<file path="src/rtl/ballot_unit_if.sv">
// Handshake bundle between the voter console, its stimulus side and the EVM counter.
// master drives arm/btn; slave is the ballot_unit itself.
interface ballot_unit_if;
    logic       arm;
    logic [3:0] btn;
    logic [1:0] candidate;
    logic       vote;
    logic       ready;
    logic       multi_press;
    logic       timeout;
    logic [7:0] cast_count;

    modport master (
        output arm, btn,
        input  candidate, vote, ready, multi_press, timeout, cast_count
    );

    modport slave (
        input  arm, btn,
        output candidate, vote, ready, multi_press, timeout, cast_count
    );
endinterface

</file>
<file path="src/rtl/ballot_unit.sv">
// Voter console: synchronises/debounces four buttons and emits one vote strobe per armed ballot.
// Optional armed-ballot expiry is enabled by defining BALLOT_TIMEOUT_EN.
module ballot_unit #(
    parameter int DEBOUNCE_CYCLES = 4,
    parameter int TIMEOUT_CYCLES  = 64
) (
    input  logic          clk,
    input  logic          reset,
    ballot_unit_if.slave  bus
);

    localparam int DCNT_W = $clog2(DEBOUNCE_CYCLES + 1);

    if (DEBOUNCE_CYCLES < 2 || TIMEOUT_CYCLES < 1) begin : g_bad_param
        $error("ballot_unit: DEBOUNCE_CYCLES must be >= 2 and TIMEOUT_CYCLES >= 1");
    end

    typedef enum logic [2:0] {
        S_IDLE,
        S_ARMED,
        S_DEBOUNCE,
        S_CAST,
        S_RELEASE
    } state_t;

    state_t              state_q, state_d;
    logic [3:0]          meta_q, meta_d;
    logic [3:0]          sbtn_q, sbtn_d;
    logic                clean_q, clean_d;
    logic                multi_seen_q, multi_seen_d;
    logic [DCNT_W-1:0]   dcnt_q, dcnt_d;
    logic [1:0]          code_q, code_d;
    logic [1:0]          cand_q, cand_d;
    logic [7:0]          count_q, count_d;
    logic [1:0]          enc;
    logic                onehot;
    logic                multi;
    logic                multi_press;

`ifdef BALLOT_TIMEOUT_EN
    localparam int TCNT_W = $clog2(TIMEOUT_CYCLES + 1);
    logic [TCNT_W-1:0]   tcnt_q, tcnt_d;
    logic                timeout_q, timeout_d;
`endif

    assign meta_d = bus.btn;
    assign sbtn_d = meta_q;
    assign onehot = $onehot(sbtn_q);
    assign multi  = ($countones(sbtn_q) > 1);

    always_comb begin
        enc = 2'd0;
        for (int i = 0; i < 4; i++) begin
            if (sbtn_q[i]) enc = 2'(i);
        end
    end

    always_comb begin
        state_d      = state_q;
        clean_d      = clean_q;
        dcnt_d       = dcnt_q;
        code_d       = code_q;
        cand_d       = cand_q;
        count_d      = count_q;
        multi_press  = 1'b0;
        // Re-arms the multi-press pulse as soon as the multi-bit condition ends.
        multi_seen_d = multi ? multi_seen_q : 1'b0;
`ifdef BALLOT_TIMEOUT_EN
        tcnt_d       = tcnt_q;
        timeout_d    = 1'b0;
`endif
        case (state_q)
            S_IDLE: begin
                if (bus.arm) begin
                    state_d      = S_ARMED;
                    clean_d      = 1'b0;
                    dcnt_d       = '0;
                    multi_seen_d = 1'b0;
`ifdef BALLOT_TIMEOUT_EN
                    tcnt_d       = '0;
`endif
                end
            end
            S_ARMED: begin
                if (sbtn_q == 4'b0000) begin
                    clean_d = 1'b1;
                end else if (clean_q && onehot) begin
                    code_d  = enc;
                    dcnt_d  = DCNT_W'(1);
                    state_d = S_DEBOUNCE;
                end else if (clean_q && multi && !multi_seen_q) begin
                    multi_press  = 1'b1;
                    multi_seen_d = 1'b1;
                end
            end
            S_DEBOUNCE: begin
                if (sbtn_q == (4'b0001 << code_q)) begin
                    if (dcnt_q == DCNT_W'(DEBOUNCE_CYCLES)) begin
                        state_d = S_CAST;
                        cand_d  = code_q;
                        count_d = (count_q != 8'hFF) ? count_q + 8'd1 : count_q;
                    end else begin
                        dcnt_d = dcnt_q + DCNT_W'(1);
                    end
                end else begin
                    state_d = S_ARMED;
                    dcnt_d  = '0;
                end
            end
            S_CAST: begin
                state_d = S_RELEASE;
            end
            S_RELEASE: begin
                // A still-held press must never reach a fresh ballot.
                if (sbtn_q == 4'b0000) state_d = S_IDLE;
            end
            default: begin
                state_d = S_IDLE;
            end
        endcase
`ifdef BALLOT_TIMEOUT_EN
        if (state_q == S_ARMED || state_q == S_DEBOUNCE) begin
            tcnt_d = tcnt_q + TCNT_W'(1);
            // A cast landing on the expiry edge takes precedence over the timeout.
            if (tcnt_q == TCNT_W'(TIMEOUT_CYCLES - 1) && state_d != S_CAST) begin
                state_d   = S_IDLE;
                timeout_d = 1'b1;
            end
        end
`endif
    end

    always_ff @(posedge clk) begin
        if (reset) begin
            state_q      <= S_IDLE;
            meta_q       <= 4'b0000;
            sbtn_q       <= 4'b0000;
            clean_q      <= 1'b0;
            multi_seen_q <= 1'b0;
            dcnt_q       <= '0;
            code_q       <= 2'b00;
            cand_q       <= 2'b00;
            count_q      <= 8'd0;
`ifdef BALLOT_TIMEOUT_EN
            tcnt_q       <= '0;
            timeout_q    <= 1'b0;
`endif
        end else begin
            state_q      <= state_d;
            meta_q       <= meta_d;
            sbtn_q       <= sbtn_d;
            clean_q      <= clean_d;
            multi_seen_q <= multi_seen_d;
            dcnt_q       <= dcnt_d;
            code_q       <= code_d;
            cand_q       <= cand_d;
            count_q      <= count_d;
`ifdef BALLOT_TIMEOUT_EN
            tcnt_q       <= tcnt_d;
            timeout_q    <= timeout_d;
`endif
        end
    end

    assign bus.candidate   = cand_q;
    assign bus.vote        = (state_q == S_CAST);
    assign bus.ready       = (state_q == S_ARMED) || (state_q == S_DEBOUNCE);
    assign bus.multi_press = multi_press;
    assign bus.cast_count  = count_q;
`ifdef BALLOT_TIMEOUT_EN
    assign bus.timeout     = timeout_q;
`else
    assign bus.timeout     = 1'b0;
`endif

endmodule

</file>
<file path="src/flat_wrapper.sv">
// flat-port wrapper written by rule: the top's interface ports become plain ports
module ballot_unit_flat 
#(
    parameter int DEBOUNCE_CYCLES = 4,
    parameter int TIMEOUT_CYCLES  = 64
)
  (clk, reset, bus_arm, bus_btn, bus_candidate, bus_vote, bus_ready, bus_multi_press, bus_timeout, bus_cast_count);
  ballot_unit_if bus_i ();
  input  logic clk;
  input  logic reset;
  input wire logic [$bits(bus_i.arm)-1:0] bus_arm;
  input wire logic [$bits(bus_i.btn)-1:0] bus_btn;
  output wire logic [$bits(bus_i.candidate)-1:0] bus_candidate;
  output wire logic [$bits(bus_i.vote)-1:0] bus_vote;
  output wire logic [$bits(bus_i.ready)-1:0] bus_ready;
  output wire logic [$bits(bus_i.multi_press)-1:0] bus_multi_press;
  output wire logic [$bits(bus_i.timeout)-1:0] bus_timeout;
  output wire logic [$bits(bus_i.cast_count)-1:0] bus_cast_count;
  assign bus_i.arm = bus_arm;
  assign bus_i.btn = bus_btn;
  assign bus_candidate = bus_i.candidate;
  assign bus_vote = bus_i.vote;
  assign bus_ready = bus_i.ready;
  assign bus_multi_press = bus_i.multi_press;
  assign bus_timeout = bus_i.timeout;
  assign bus_cast_count = bus_i.cast_count;
  ballot_unit #(.DEBOUNCE_CYCLES(DEBOUNCE_CYCLES), .TIMEOUT_CYCLES(TIMEOUT_CYCLES)) u_core (.clk(clk), .reset(reset), .bus(bus_i));
endmodule
</file>
<file path="config.mk">
export PLATFORM = ihp-sg13g2
export DESIGN_NAME = ballot_unit_flat
export DESIGN_NICKNAME = d
export VERILOG_FILES = /design/src/rtl/ballot_unit_if.sv /design/src/rtl/ballot_unit.sv /design/src/flat_wrapper.sv
export SDC_FILE = /design/constraint.sdc
export NUM_CORES = 1
export LEC_CHECK = 0
export ABC_CLOCK_PERIOD_IN_PS = 3150
export BUFFER_PORTS_ARGS = -buffer_cell sg13g2_buf_4
export CORE_MARGIN = 24
export CORE_UTILIZATION = 40
export CTS_CLUSTER_DIAMETER = 200
export DETAILED_ROUTE_END_ITERATION = 6
export PLACE_DENSITY_LB_ADDON = 0.2
export SKIP_CTS_REPAIR_TIMING = 1
export SYNTH_ARGS = -nofsm -noshare
export SYNTH_HDL_FRONTEND = slang
export SYNTH_SLANG_ARGS = --single-unit
</file>
<file path="constraint.sdc">
create_clock -name clk -period 3.15 [get_ports clk]
set_input_delay 0.1575 -clock clk [delete_from_list [all_inputs] [get_ports clk]]
set_output_delay 0.1575 -clock clk [all_outputs]
set_load 0.01 [all_outputs]
</file>
### Word level (Yosys, flattened, before mapping)

Cells that the tools add are included.

| storage, ports and cells | value |
|---|---|
| register bits after elaboration | 28 |

| operators by class | value |
|---|---|
| add/sub/neg operators | 8 |
| $lt $le $gt $ge | 1 |
| eq/ne operators | 15 |
| shift operators | 1 |
| muxes and demuxes | 29 |
| bitwise operators | 1 |
| reduce and logical (&&, ||, !) cells | 15 |

Operators with widths:

| kind | count |
|---|---|
| 3-bit 2-to-1 mux | 11 |
| 32-bit adder | 1 |
| 32-bit by 2-bit > comparator with 1-bit output, second input constant | 1 |
| 3-bit case mux with 5 select lines | 1 |
| 1-bit 2-to-1 mux | 12 |
| 5-bit AND reduction | 2 |
| 3-bit case mux with 3 select lines | 1 |
| 3-bit AND reduction | 3 |
| 1-bit by 1-bit adder with 2-bit output | 4 |
| 8-bit by 1-bit adder with 8-bit output, second input constant | 1 |
| 8-bit != test, second input constant | 1 |
| 3-bit by 1-bit equality test with 1-bit output, second input constant | 2 |
| 3-bit by 2-bit equality test with 1-bit output, second input constant | 2 |
| 3-bit equality test, second input constant | 2 |
| 2-bit by 1-bit != test with 1-bit output, second input constant | 3 |
| 3-bit != test, second input constant | 2 |
| 4-bit equality test | 1 |
| 4-bit logical NOT | 1 |
| 2-bit 2-to-1 mux | 2 |
| 2-bit != test, second input constant | 2 |
| 1-bit case mux with 2 select lines | 2 |
| 4-bit AND reduction | 1 |
| 1-bit by 2-bit << shifter with 4-bit output, first input constant | 1 |
| 3-bit by 1-bit adder with 3-bit output, second input constant | 1 |
| other kinds (8) | 10 |

### Logic depth before layout (Yosys ltp)

Gate-level depths: netlist (run 1).

| depth | value |
|---|---|
| word-level depth | 9 |
| mapped depth | 7 |

### Least setup slack after synthesis (run 1)

Ideal clock, no wire load.

| timing path | value |
|---|---|
| path kind | register to register |
| start point | register u_core.state_q[1] |
| end point | register u_core.count_q[1], in the netlist u_core.bus.cast_count[1] |
| setup time | 0.122 ns |
| arrival time | 1.069 ns |
| path slack | 1.959 ns |
| cell stages (with the launch flop) | 7 |
| buffers on the path | 1 |
| period minus slack after synthesis | 1.191 ns |
| cells stage by stage | dfrbpq_1 > nor2b_1 > nand4_1 > or2_1 > buf_4 > nor4_2 > mux2_1 |

| on the way | value |
|---|---|
| cells in the longest elaborated chain, start to end | 2 |

RTL lines:

| element | RTL line | text |
|---|---|---|
| start: declaration | ballot_unit.sv:26 | `state_t state_q, state_d;` |
| start signal: assignment | ballot_unit.sv:149 | `state_q <= state_d;` |
| 3-bit by 2-bit equality test with 1-bit output | ballot_unit.sv:72 | `case (state_q)` |
| 4-bit AND reduction (no line) | - |  |
| end signal: assignment | ballot_unit.sv:157 | `count_q <= count_d;` |
| end: declaration | ballot_unit.sv:34 | `logic [7:0] count_q, count_d;` |

No other way between the ends.
A chain may end at the register's enable or synchronous reset.

### Worst setup path after layout (run 1)

| timing path | value |
|---|---|
| start point | register u_core.sbtn_q[1] |
| end point | register u_core.count_q[1], in the netlist u_core.bus.cast_count[1] |

| on the way | value |
|---|---|
| cells in the longest elaborated chain, start to end | 2 |

RTL lines:

| element | RTL line | text |
|---|---|---|
| start: declaration | ballot_unit.sv:28 | `logic [3:0] sbtn_q, sbtn_d;` |
| start signal: assignment | ballot_unit.sv:151 | `sbtn_q <= sbtn_d;` |
| 4-bit equality test | ballot_unit.sv:97 | `if (sbtn_q == (4'b0001 << code_q)) begin` |
| 4-bit AND reduction (no line) | - |  |

No other way between the ends.

==> metrics.md, run 1 <==
| Metric | Value |
|---|---|
| Fmax | `727 MHz` |
| Post-synthesis xor/xnor area fraction | `0.00985` |
| CTS Sinks | `28` |
| Final instance area | `3420 sq um` |
| First-pass GRT wire length | `7660 um` |
| Clk Latency, worst-skew pair | `190 ps` |
| WP data required | `3230 ps` |
| Pre-antenna DRT Iters | `4` |
| Chip height | `134 um` |
| Worst-path clk slew | `50 ps` |
| Worst path slowest cell | `or2_1` |
| Status | `finished clean` |
| Largest family of logic cells by synthesized area | `simple AND/OR/NAND/NOR gates` |
| Final ANT Viol Nets | `0` |
| CTS tree | `built` |
| Synthesized flop and latch total | `28` |
| RSZ-0062 raised after global routing | `no` |
| Share of layout cells above drive strength 1 | `0.123` |
| Cells on worst reg2reg path | `6` |
| Initial antenna violation count | `0` |
| Max_slew headroom | `0.848` |
| Post-DP Area | `3350 sq um` |
| Starting Density | `0.415` |
| CP bufs+invs | `1` |
| Metal4 wire len | `110 um` |
| FP Rows | `22` |
| Final Max Tran Viols | `0` |
| DP Worst Slack | `1780 ps` |
| Post-Syn Area per Cell | `15.7 sq um` |
| Metal2 WL | `2720 um` |
| Hold depth | `2` |
| Tap cells | `0` |
| Post-layout nets | `245` |
| DR vias | `1,269` |
| Die ar. | `17,900 sq um` |
| CP top delay family | `simple AND/OR/NAND/NOR gates` |
| CORE AREA | `7110 sq um` |
| Min-Delay Path Class | `input pin to flip-flop` |
| CTS root buf | `buf_4` |
| Num ports | `21` |
| Sequential share of the synthesized area | `0.466` |
| Post-Synthesis Cells | `188` |
| Setup TNS | `0 ps` |
| P&R area growth vs syn | `16.2%` |
| Total Wirelength | `4630 um` |
| GP Congestion | `0.459` |
| Period minus WS final | `1380 ps` |
| Worst path arrival time | `1460 ps` |
| Max Cap Viol | `0` |
| Max IR drop VDD | `1820 uV` |
| Setup violations, final | `0` |
| Port Buf Inserts | `19` |
| DR WL/cell | `19.6 um` |
| Critical path class | `flip-flop to flip-flop` |
| Metal3 Wirelength | `1800 um` |
| Final worst slack | `1770 ps` |
| Initial drt markers | `59` |
| Worst slew pin tran | `381 ps` |
| Synthesized area | `2950 sq um` |
| Vias in the first global route | `1,290` |
| CTS H-Tree Depth | `2` |
| Placed wire-length estimate | `3670 um` |
| CTS buffer count | `5` |
| Critical path peak fanout | `7` |
| CP Capture Type | `flip-flop` |
| Synth cell types | `32` |
| P_leak | `244 nW` |
| Startpoint types | `flip-flop` |
| Remaining global-route overflow | `0` |
| Crit-path cells | `buf_1 -> or4_1 -> nand4_1 -> or2_1 -> nor4_2 -> mux2_1` |
| Post-synthesis mux area share | `0.0308` |
| Vias per inst | `5.38` |
| Yosys warning count | `1` |
| Complex-gate fraction of the synthesized area | `0.121` |
| Final period util | `0.437` |
| Crit path depth | `6` |
| Total GRT Usage | `0.0375` |
| Most frequent cells in the layout | `dfrbpq_1, tiehi, buf_4, nor2b_1, nor2_1` |
| Simple-gate area share of the yosys netlist | `0.307` |
| Max-fanout violation count | `0` |
| CTS max path bufs | `2` |
| Die width | `134 um` |
| Final Hold Fails | `0` |
| Remaining DRCs | `0` |
| Ant. Diodes | `0` |
| Clock skew | `5.76 ps` |
| Hold WS | `116 ps` |
| Power Dens Cells | `215 nW/um^2` |
| CP max stage delay | `260 ps` |
| Largest net degree at the start of global routing | `9` |
[cell type report]
cell class,instances,area [sq um]
Timing Repair Buffer,26,327
Multi-Input combinational cell,137,1380
Sequential cell,28,1370
Inverter,11,59.9
Clock buffer,5,72.6
Fill cell,425,3680
Tie cell,29,210
[synthesized netlist by cell type]
master / number / area share
dfrbpq_1: 28 / 0.47
nor2b_1: 22 / 0.068
nor2_1: 19 / 0.047
a21oi_1: 17 / 0.052
o21ai_1: 12 / 0.037
inv_1: 11 / 0.020
nand2_1: 9 / 0.022
nand3_1: 7 / 0.022
buf_1: 5 / 0.012
mux2_1: 5 / 0.031
nand4_1: 5 / 0.018
a221oi_1: 4 / 0.020
and2_1: 4 / 0.012
buf_4: 4 / 0.020
nand3b_1: 4 / 0.017
nor3_1: 4 / 0.012
and3_1: 3 / 0.013
nand2b_1: 3 / 0.0092
nor4_1: 3 / 0.011
a21o_1: 2 / 0.0086
and4_1: 2 / 0.0099
nor3_2: 2 / 0.011
nor4_2: 2 / 0.015
or2_1: 2 / 0.0062
or4_1: 2 / 0.0099
a22oi_1: 1 / 0.0037
buf_8: 1 / 0.0080
nor2_2: 1 / 0.0037
tiehi: 1 / 0.0025
tielo: 1 / 0.0025
xnor2_1: 1 / 0.0049
xor2_1: 1 / 0.0049
[worst paths after layout]
kind | startpoint | end | slack (ps)
setup reg to reg | u_core.sbtn_q[1] | u_core.bus.cast_count[1] | 1770
hold reg to reg | u_core.meta_q[1] | u_core.sbtn_q[1] | 260
hold / removal | reset | u_core.bus.cast_count[7] | 120
setup / recovery | u_core.sbtn_q[1] | u_core.bus.cast_count[1] | 1770
[worst register-to-register path, stage delays in order, from the launching register on]
cell	delay (ps)
dfrbpq_1	230
buf_1	130
or4_1	120
nand4_1	180
or2_1	260
nor4_2	160
mux2_1	180
[through the flow]
stage / instances / utilization / total power (W)
after floorplan: 215 / - / 0.000586
after global placement: 231 / 0.472 / 0.000612
after detailed placement: 231 / 0.472 / 0.000612
after CTS: 236 / 0.482 / 0.000744
after global routing: 236 / 0.482 / 0.000768
final: 236 / 0.482 / 0.000735
[where the power goes]
part,switching [W],internal [W]
sequential,0.0000131,0.000499
clock,0.0000710,0.0000588
combinational,0.0000505,0.0000428
total,0.000135,0.000601
[routing by layer]
layer | up-vias | track usage | part of all wire
Metal3 | 18 | 0.0544 | 0.39
Metal4 | 0 | 0.00104 | 0.024
Metal5 | - | 0 | 0
Metal2 | 510 | 0.100 | 0.59
Metal1 | 741 | - | -
[registers in the layout (all words and copies together) (netlist names)]
name                   cells
u_core.bus.candidate       2
u_core.bus.cast_count      8
u_core.meta_q              4
u_core.sbtn_q              4
u_core.multi_seen_q        1
u_core.code_q              2
u_core.state_q             3
u_core.clean_q             1
u_core.dcnt_q              3
[cells by family after synthesis]
family / Yosys count
AOI/OAI and AO/OA: 36
xor gates and xnor gates: 2
buffers and inverters: 21
DFF: 28
muxes: 5
other: 2
and+or+nand+nor: 94
(Power assumes the default switching activity.)
==> run 2: changes to the inputs <==
--- a/config.mk
+++ b/config.mk
@@ -5,7 +5,7 @@
 export SDC_FILE = /design/constraint.sdc
 export NUM_CORES = 1
 export LEC_CHECK = 0
-export ABC_CLOCK_PERIOD_IN_PS = 3150
+export ABC_CLOCK_PERIOD_IN_PS = 1140
 export BUFFER_PORTS_ARGS = -buffer_cell sg13g2_buf_4
 export CORE_MARGIN = 24
 export CORE_UTILIZATION = 40
==> constraint.sdc (replaced) <==
create_clock -name clk -period 1.14 [get_ports clk]
set_input_delay 0.057 -clock clk [delete_from_list [all_inputs] [get_ports clk]]
set_output_delay 0.057 -clock clk [all_outputs]
set_load 0.01 [all_outputs]
==> run 2 against run 1 <==
Largest cell class unchanged. Non-clock buffer count is 38 higher. Critical path type unchanged. Sequential power grew to 2.7 times the previous value. Highest routed layer unchanged. Cell count is 16% higher. Core utilization is 5.1 points higher. Critical path depth stayed put. Clock-buffer cell count stayed put. Power grew to 2.8 times the previous value.
==> metrics.md, run 2 (synthesis gave the netlist of run 1 again) <==
| Metric | Value |
|---|---|
| Total Wirelength | `5170 um (+12%)` |
| Hold WS | `21.4 ps (-95.1 ps)` |
| Remaining global-route overflow | `0 (unchanged)` |
| Fillcell total | `438 (+3.1%)` |
| Final Hold Fails | `0 (unchanged)` |
| Power Dens Cells | `553 nW/um^2 (+160%)` |
| CORE AREA | `7110 sq um (unchanged)` |
| Post-layout nets | `283 (+16%)` |
| FP Rows | `22 (unchanged)` |
| Num ports | `21 (unchanged)` |
| Worst path arrival time | `1180 ps (-280 ps)` |
| Pre-antenna DRT Iters | `4 (unchanged)` |
| Most frequent cells in the layout | `buf_1, tiehi, buf_4, dfrbpq_1, nor2b_1` |
| R2R setup slack | `10 ps (-1760 ps)` |
| Worst-path clk slew | `50 ps (about the same)` |
| Initial drt markers | `58 (-1.7%)` |
| Port Buf Inserts | `19 (unchanged)` |
| Largest net degree at the start of global routing | `9 (unchanged)` |
| Multi-input gate area | `1400 sq um (+1.4%)` |
| GP Congestion | `0.453 (-1.4%)` |
| Largest register FFs | `8 (unchanged)` |
| Die width | `134 um (unchanged)` |
| CTS buffer count | `5 (unchanged)` |
| Post-DP Area | `3590 sq um (+7.1%)` |
| Sw power | `0.000392 W (+190%)` |
| P_leak | `220 nW (-9.8%)` |
| CTS tree | `built` |
| Combinational share of power | `0.158 (+0.031)` |
| Max_slew headroom | `0.926 (+0.0779)` |
| CTS H-Tree Depth | `2 (unchanged)` |
| DR vias | `1,465 (+15%)` |
| Fmax | `888 MHz (+22%)` |
| Final Core Density | `0.533 (+0.0511)` |
| CTS root buf | `buf_4` |
| Hold depth | `2 (unchanged)` |
| Max-fanout violation count | `0 (unchanged)` |
| Most common cell after layout, fill and taps aside | `buf_1` |
| Vias in the first global route | `1,502 (+16%)` |
| Status | `finished clean` |
| Switching share of power | `0.187 (+0.00411)` |
| Clk pwr share | `0.173 (-0.004)` |
| Cells on worst reg2reg path | `6 (unchanged)` |
| WP data required | `1190 ps (-2040 ps)` |
| CTS Sinks | `28 (unchanged)` |
| Final ANT Viol Nets | `0 (unchanged)` |
| Pint | `0.00170 W (+180%)` |
| Startpoint types | `flip-flop` |
| Vias per inst | `5.35 (-0.57%)` |
| Clk Latency, worst-skew pair | `200 ps (about the same)` |
| Final Max Tran Viols | `0 (unchanged)` |
| Placed insts | `263 (+14%)` |
| Hold Crit Start | `reset` |
| Remaining DRCs | `0 (unchanged)` |
| Max IR drop VDD | `4370 uV (+140%)` |
| Critical path peak fanout | `5 (-2)` |
| Total GRT Usage | `0.0417 (+0.00425)` |
| Worst slew pin tran | `186 ps (-195 ps)` |
| P&R area growth vs syn | `28.5%` |
| Placed wire-length estimate | `4110 um (+12%)` |
| Initial antenna violation count | `0 (unchanged)` |
| CTS max path bufs | `2 (unchanged)` |
| Starting Density | `0.415 (unchanged)` |
| First-pass GRT wire length | `8550 um (+12%)` |
| Period minus WS final | `1130 ps (-250 ps)` |
| Critical path class | `flip-flop to flip-flop` |
| Share of layout cells above drive strength 1 | `0.179 (+0.0560)` |
| Min-Delay Path Class | `input pin to flip-flop` |
| FF+latch area | `1380 sq um (+0.66%)` |
| Tap cells | `0 (unchanged)` |
| Die ar. | `17,900 sq um (unchanged)` |
| Setup violations, final | `0 (unchanged)` |
| CP Capture Type | `flip-flop` |
| Post-route insts no fill | `274 (+16%)` |
| Clock skew | `5.45 ps (-0.308 ps)` |
| Ant. Diodes | `0 (unchanged)` |
| DR WL/cell | `18.9 um (-3.8%)` |
| Setup TNS | `0 ps (unchanged)` |
| RSZ-0062 raised after global routing | `yes` |
| Max Cap Viol | `0 (unchanged)` |
| Reg power frac | `0.670 (-0.026)` |
| Final instance area | `3790 sq um (+11%)` |
| Final period util | `0.988 (+0.551)` |
| Worst Hold Endpoint | `u_core.dcnt_q[2]` |
| R2r startpoint | `u_core.sbtn_q[2]` |
| Chip height | `134 um (unchanged)` |
| FF-to-FF End | `u_core.bus.cast_count[4]` |
## run 2: changes by cell type in the layout (fill, tap and decap cells not counted), sizes merged
cell / previous run / this run
buf: 31 / 65
dlygate4sd3: 0 / 4
## run 2: critical path: stages (launching register included)
cell	delay (ps)
dfrbpq_2	190
o21ai_1	120
nand4_1	150
buf_1	120
nor2_2	110
nand4_1	130
a221oi_1	170
## run 2: metrics by stage
step	total power, W	setup WS [ps]
floorplan	0.00162	-41.7
global placement	0.00171	13.7
detailed placement	0.00172	-15.4
CTS	0.00208	-145
global route	0.00219	-68.5
finish	0.00210	13.8
## run 2: area by class of cell
| class | instances | share of cell area |
|---|---|---|
| multi-input cells | 137 | 0.370 |
| flip-flops and latches | 28 | 0.365 |
| repair buffers | 64 | 0.174 |
| tie cells | 29 | 0.0556 |
| clock buffers | 5 | 0.0192 |
| inverters | 11 | 0.0158 |
## run 2: worst max path at each step
stage / to / start / depth (start not counted) / slack, ps
floorplan: u_core.bus.cast_count[1] / u_core.sbtn_q[2] / 7 / -40
global placement: u_core.dcnt_q[0] / u_core.sbtn_q[0] / 7 / 10
detailed placement: u_core.bus.cast_count[4] / u_core.sbtn_q[0] / 6 / -20
CTS: bus_multi_press / u_core.state_q[0] / 6 / -150
global route: u_core.bus.cast_count[4] / u_core.sbtn_q[2] / 6 / -70
finish: u_core.bus.cast_count[4] / u_core.sbtn_q[2] / 6 / 10
## run 2: power groups by stage
stage / logic (W) / clock network [W] / registers, W
2_1_floorplan: 0.000203 / 0 / 0.00142
3_3_place_gp: 0.000299 / 0 / 0.00142
3_5_place_dp: 0.000299 / 0 / 0.00142
4_1_cts: 0.000302 / 0.000381 / 0.00140
5_1_grt: 0.000373 / 0.000414 / 0.00140
6_report: 0.000330 / 0.000362 / 0.00140
## run 2: layer usage
layer / part of all wire / wire length (um) / vias to the layer above / track usage
Metal1: - / - / 815 / -
Metal4: 0.0089 / 46 / 0 / 0
Metal2: 0.59 / 3040 / 638 / 0.112
Metal3: 0.40 / 2090 / 12 / 0.0612
Metal5: 0 / 0 / - / 0
==> run 3: changes to the inputs <==
--- a/config.mk
+++ b/config.mk
@@ -11,6 +11,7 @@
 export CORE_UTILIZATION = 40
 export CTS_CLUSTER_DIAMETER = 200
 export DETAILED_ROUTE_END_ITERATION = 6
+export HOLD_SLACK_MARGIN = 0.05
 export PLACE_DENSITY_LB_ADDON = 0.2
 export SKIP_CTS_REPAIR_TIMING = 1
 export SYNTH_ARGS = -nofsm -noshare
==> run 3 against run 2 <==
Sequential power hardly changed. Sequential share of layout area is 0.16 points lower. Maximum frequency barely moved. Via count grew 0.75%. Sequential cell count did not move. Clock power barely moved. Non-clock buffer count rose by 1. Register-to-register slack barely moved. Cell count is 0.36% higher. Combinational power is essentially flat. Global-route usage stayed put. Setup slack better by 0.92 ps. Critical path type unchanged. Critical endpoint unchanged.
==> metrics.md, run 3 (synthesis gave the netlist of run 1 again) <==
| Metric | Value |
|---|---|
| FF-to-FF End | `u_core.bus.cast_count[4]` |
| Crit-path cells | `o21ai_1 -> nand4_1 -> buf_1 -> nor2_2 -> nand4_1 -> a221oi_1` |
| Setup violations, final | `0 (unchanged)` |
| P&R area growth vs syn | `29.1%` |
| Die width | `134 um (unchanged)` |
| Clk Latency, worst-skew pair | `200 ps (about the same)` |
| Largest net degree at the start of global routing | `9 (unchanged)` |
| Initial drt markers | `46 (-21%)` |
| Hold depth | `4 (+2)` |
| Final Hold Fails | `0 (unchanged)` |
| RSZ-0062 raised after global routing | `yes` |
| CTS buffer count | `5 (unchanged)` |
| Period minus WS final | `1130 ps (-0.915 ps)` |
| Final Max Tran Viols | `0 (unchanged)` |
| P_leak | `219 nW (-0.36%)` |
| Hold WS | `151 ps (+130 ps)` |
| Die ar. | `17,900 sq um (unchanged)` |
| Total Wirelength | `5170 um (about the same)` |
| CTS Sinks | `28 (unchanged)` |
| Initial antenna violation count | `0 (unchanged)` |
| Fmax | `889 MHz (about the same)` |
| Power Dens Cells | `551 nW/um^2 (-0.36%)` |
| Hold Crit Start | `bus_arm` |
| GP Congestion | `0.453 (unchanged)` |
| Total GRT Usage | `0.0417 (unchanged)` |
| CP max stage delay | `190 ps (about the same)` |
| Critical path class | `flip-flop to flip-flop` |
| Post-layout nets | `284 (+0.35%)` |
| Worst path slowest cell | `dfrbpq_2` |
| Tap cells | `0 (unchanged)` |
| WP data required | `1190 ps (about the same)` |
| Chip height | `134 um (unchanged)` |
| Worst-path clk slew | `50 ps (about the same)` |
| Worst Hold Endpoint | `u_core.multi_seen_q` |
| Cells on worst reg2reg path | `6 (unchanged)` |
| Final period util | `0.987 (about the same)` |
| Clock skew | `5.45 ps (+0.00701 ps)` |
| Most frequent cells in the layout | `buf_1, tiehi, buf_4, dfrbpq_1, nor2b_1` |
| R2r startpoint | `u_core.sbtn_q[2]` |
| Remaining global-route overflow | `0 (unchanged)` |
| Max IR drop VDD | `4380 uV (+0.13%)` |
| Starting Density | `0.415 (unchanged)` |
| Max Cap Viol | `0 (unchanged)` |
| Startpoint types | `flip-flop` |
| Final worst slack | `14.7 ps (+0.915 ps)` |
| DR WL/cell | `18.8 um (-0.38%)` |
| Min-Delay Path Class | `input pin to flip-flop` |
| DR vias | `1,476 (+0.75%)` |
| Port Buf Inserts | `19 (unchanged)` |
| Placed wire-length estimate | `4110 um (unchanged)` |
| Ant. Diodes | `0 (unchanged)` |
| CTS H-Tree Depth | `2 (unchanged)` |
| Share of layout cells above drive strength 1 | `0.178 (-0.000650)` |
| Pre-antenna DRT Iters | `4 (unchanged)` |
| Max_slew headroom | `0.925 (about the same)` |
| Num ports | `21 (unchanged)` |
| DP Worst Slack | `-15.4 ps (unchanged)` |
| Vias in the first global route | `1,502 (unchanged)` |
| Critical path peak fanout | `5 (unchanged)` |
| CP Capture Type | `flip-flop` |
| CTS max path bufs | `2 (unchanged)` |
| CTS root buf | `buf_4` |
| Final ANT Viol Nets | `0 (unchanged)` |
| Vias per inst | `5.37 (+0.38%)` |
| CORE AREA | `7110 sq um (unchanged)` |
| First-pass GRT wire length | `8550 um (unchanged)` |
| FP Rows | `22 (unchanged)` |
| Max-fanout violation count | `0 (unchanged)` |
| R2R setup slack | `10 ps (about the same)` |
| Worst slew pin tran | `187 ps (+0.935 ps)` |
| Remaining DRCs | `0 (unchanged)` |
| Worst path arrival time | `1180 ps (about the same)` |
| CTS tree | `built` |
| Largest register FFs | `8 (unchanged)` |
| Most common cell after layout, fill and taps aside | `buf_1` |
| Cell repeated most along the worst path | `nand4_1` |
| Status | `finished clean` |
[run 3: changes by cell type in the layout (fill, tap and decap cells not counted), sizes merged]
cell         delta
dlygate4sd3     +1
[run 3: power breakdown]
group	internal (W)	switching [W]	total [W]
logic	0.000159	0.000172	0.000331
registers	0.00138	0.0000199	0.00140
clock network	0.000162	0.000200	0.000363
[run 3: area by class of cell]
type / instances / area (sq um)
multi-input cells: 137 / 1400
repair buffers: 65 / 677
flip-flops and latches: 28 / 1380
inverters: 11 / 59.9
fillers: 437 / 3300
tie cells: 29 / 210
clock buffers: 5 / 72.6
[run 3: worst max path at each step]
stage                     cells past startpoint                  endpoint  slack (ps)               from
after floorplan                               7  u_core.bus.cast_count[1]         -40   u_core.sbtn_q[2]
after global placement                        7          u_core.dcnt_q[0]          10   u_core.sbtn_q[0]
after detailed placement                      6  u_core.bus.cast_count[4]         -20   u_core.sbtn_q[0]
after CTS                                     6           bus_multi_press        -150  u_core.state_q[0]
after global routing                          6  u_core.bus.cast_count[4]         -70   u_core.sbtn_q[2]
final                                         6  u_core.bus.cast_count[4]          10   u_core.sbtn_q[2]
[run 3: through the flow]
| step | instance area [sq um] | instances | util | TNS (ps) | power, W |
|---|---|---|---|---|---|
| after floorplan | 3140 | 215 | - | -83.4 | 0.00162 |
| after global placement | 3590 | 263 | 0.505 | 0 | 0.00171 |
| after detailed placement | 3590 | 263 | 0.505 | -41.5 | 0.00172 |
| after CTS | 3660 | 268 | 0.515 | -269 | 0.00208 |
| after global routing | 3800 | 275 | 0.535 | -633 | 0.00219 |
| final | 3800 | 275 | 0.535 | 0 | 0.00210 |
[run 3: worst max-delay path, delay by kind of cell (launching register included)]
family / cells / cell delay, ps
flip-flops: 1 / 190
AO/OA/AOI/OAI: 2 / 290
AND/OR/NAND/NOR: 3 / 390
buffers and inverters: 1 / 120
[run 3: routing by layer]
metal,track usage,wire [um]
Metal5,0,0
Metal4,0,75
Metal3,0.0612,2100
Metal2,0.112,3000
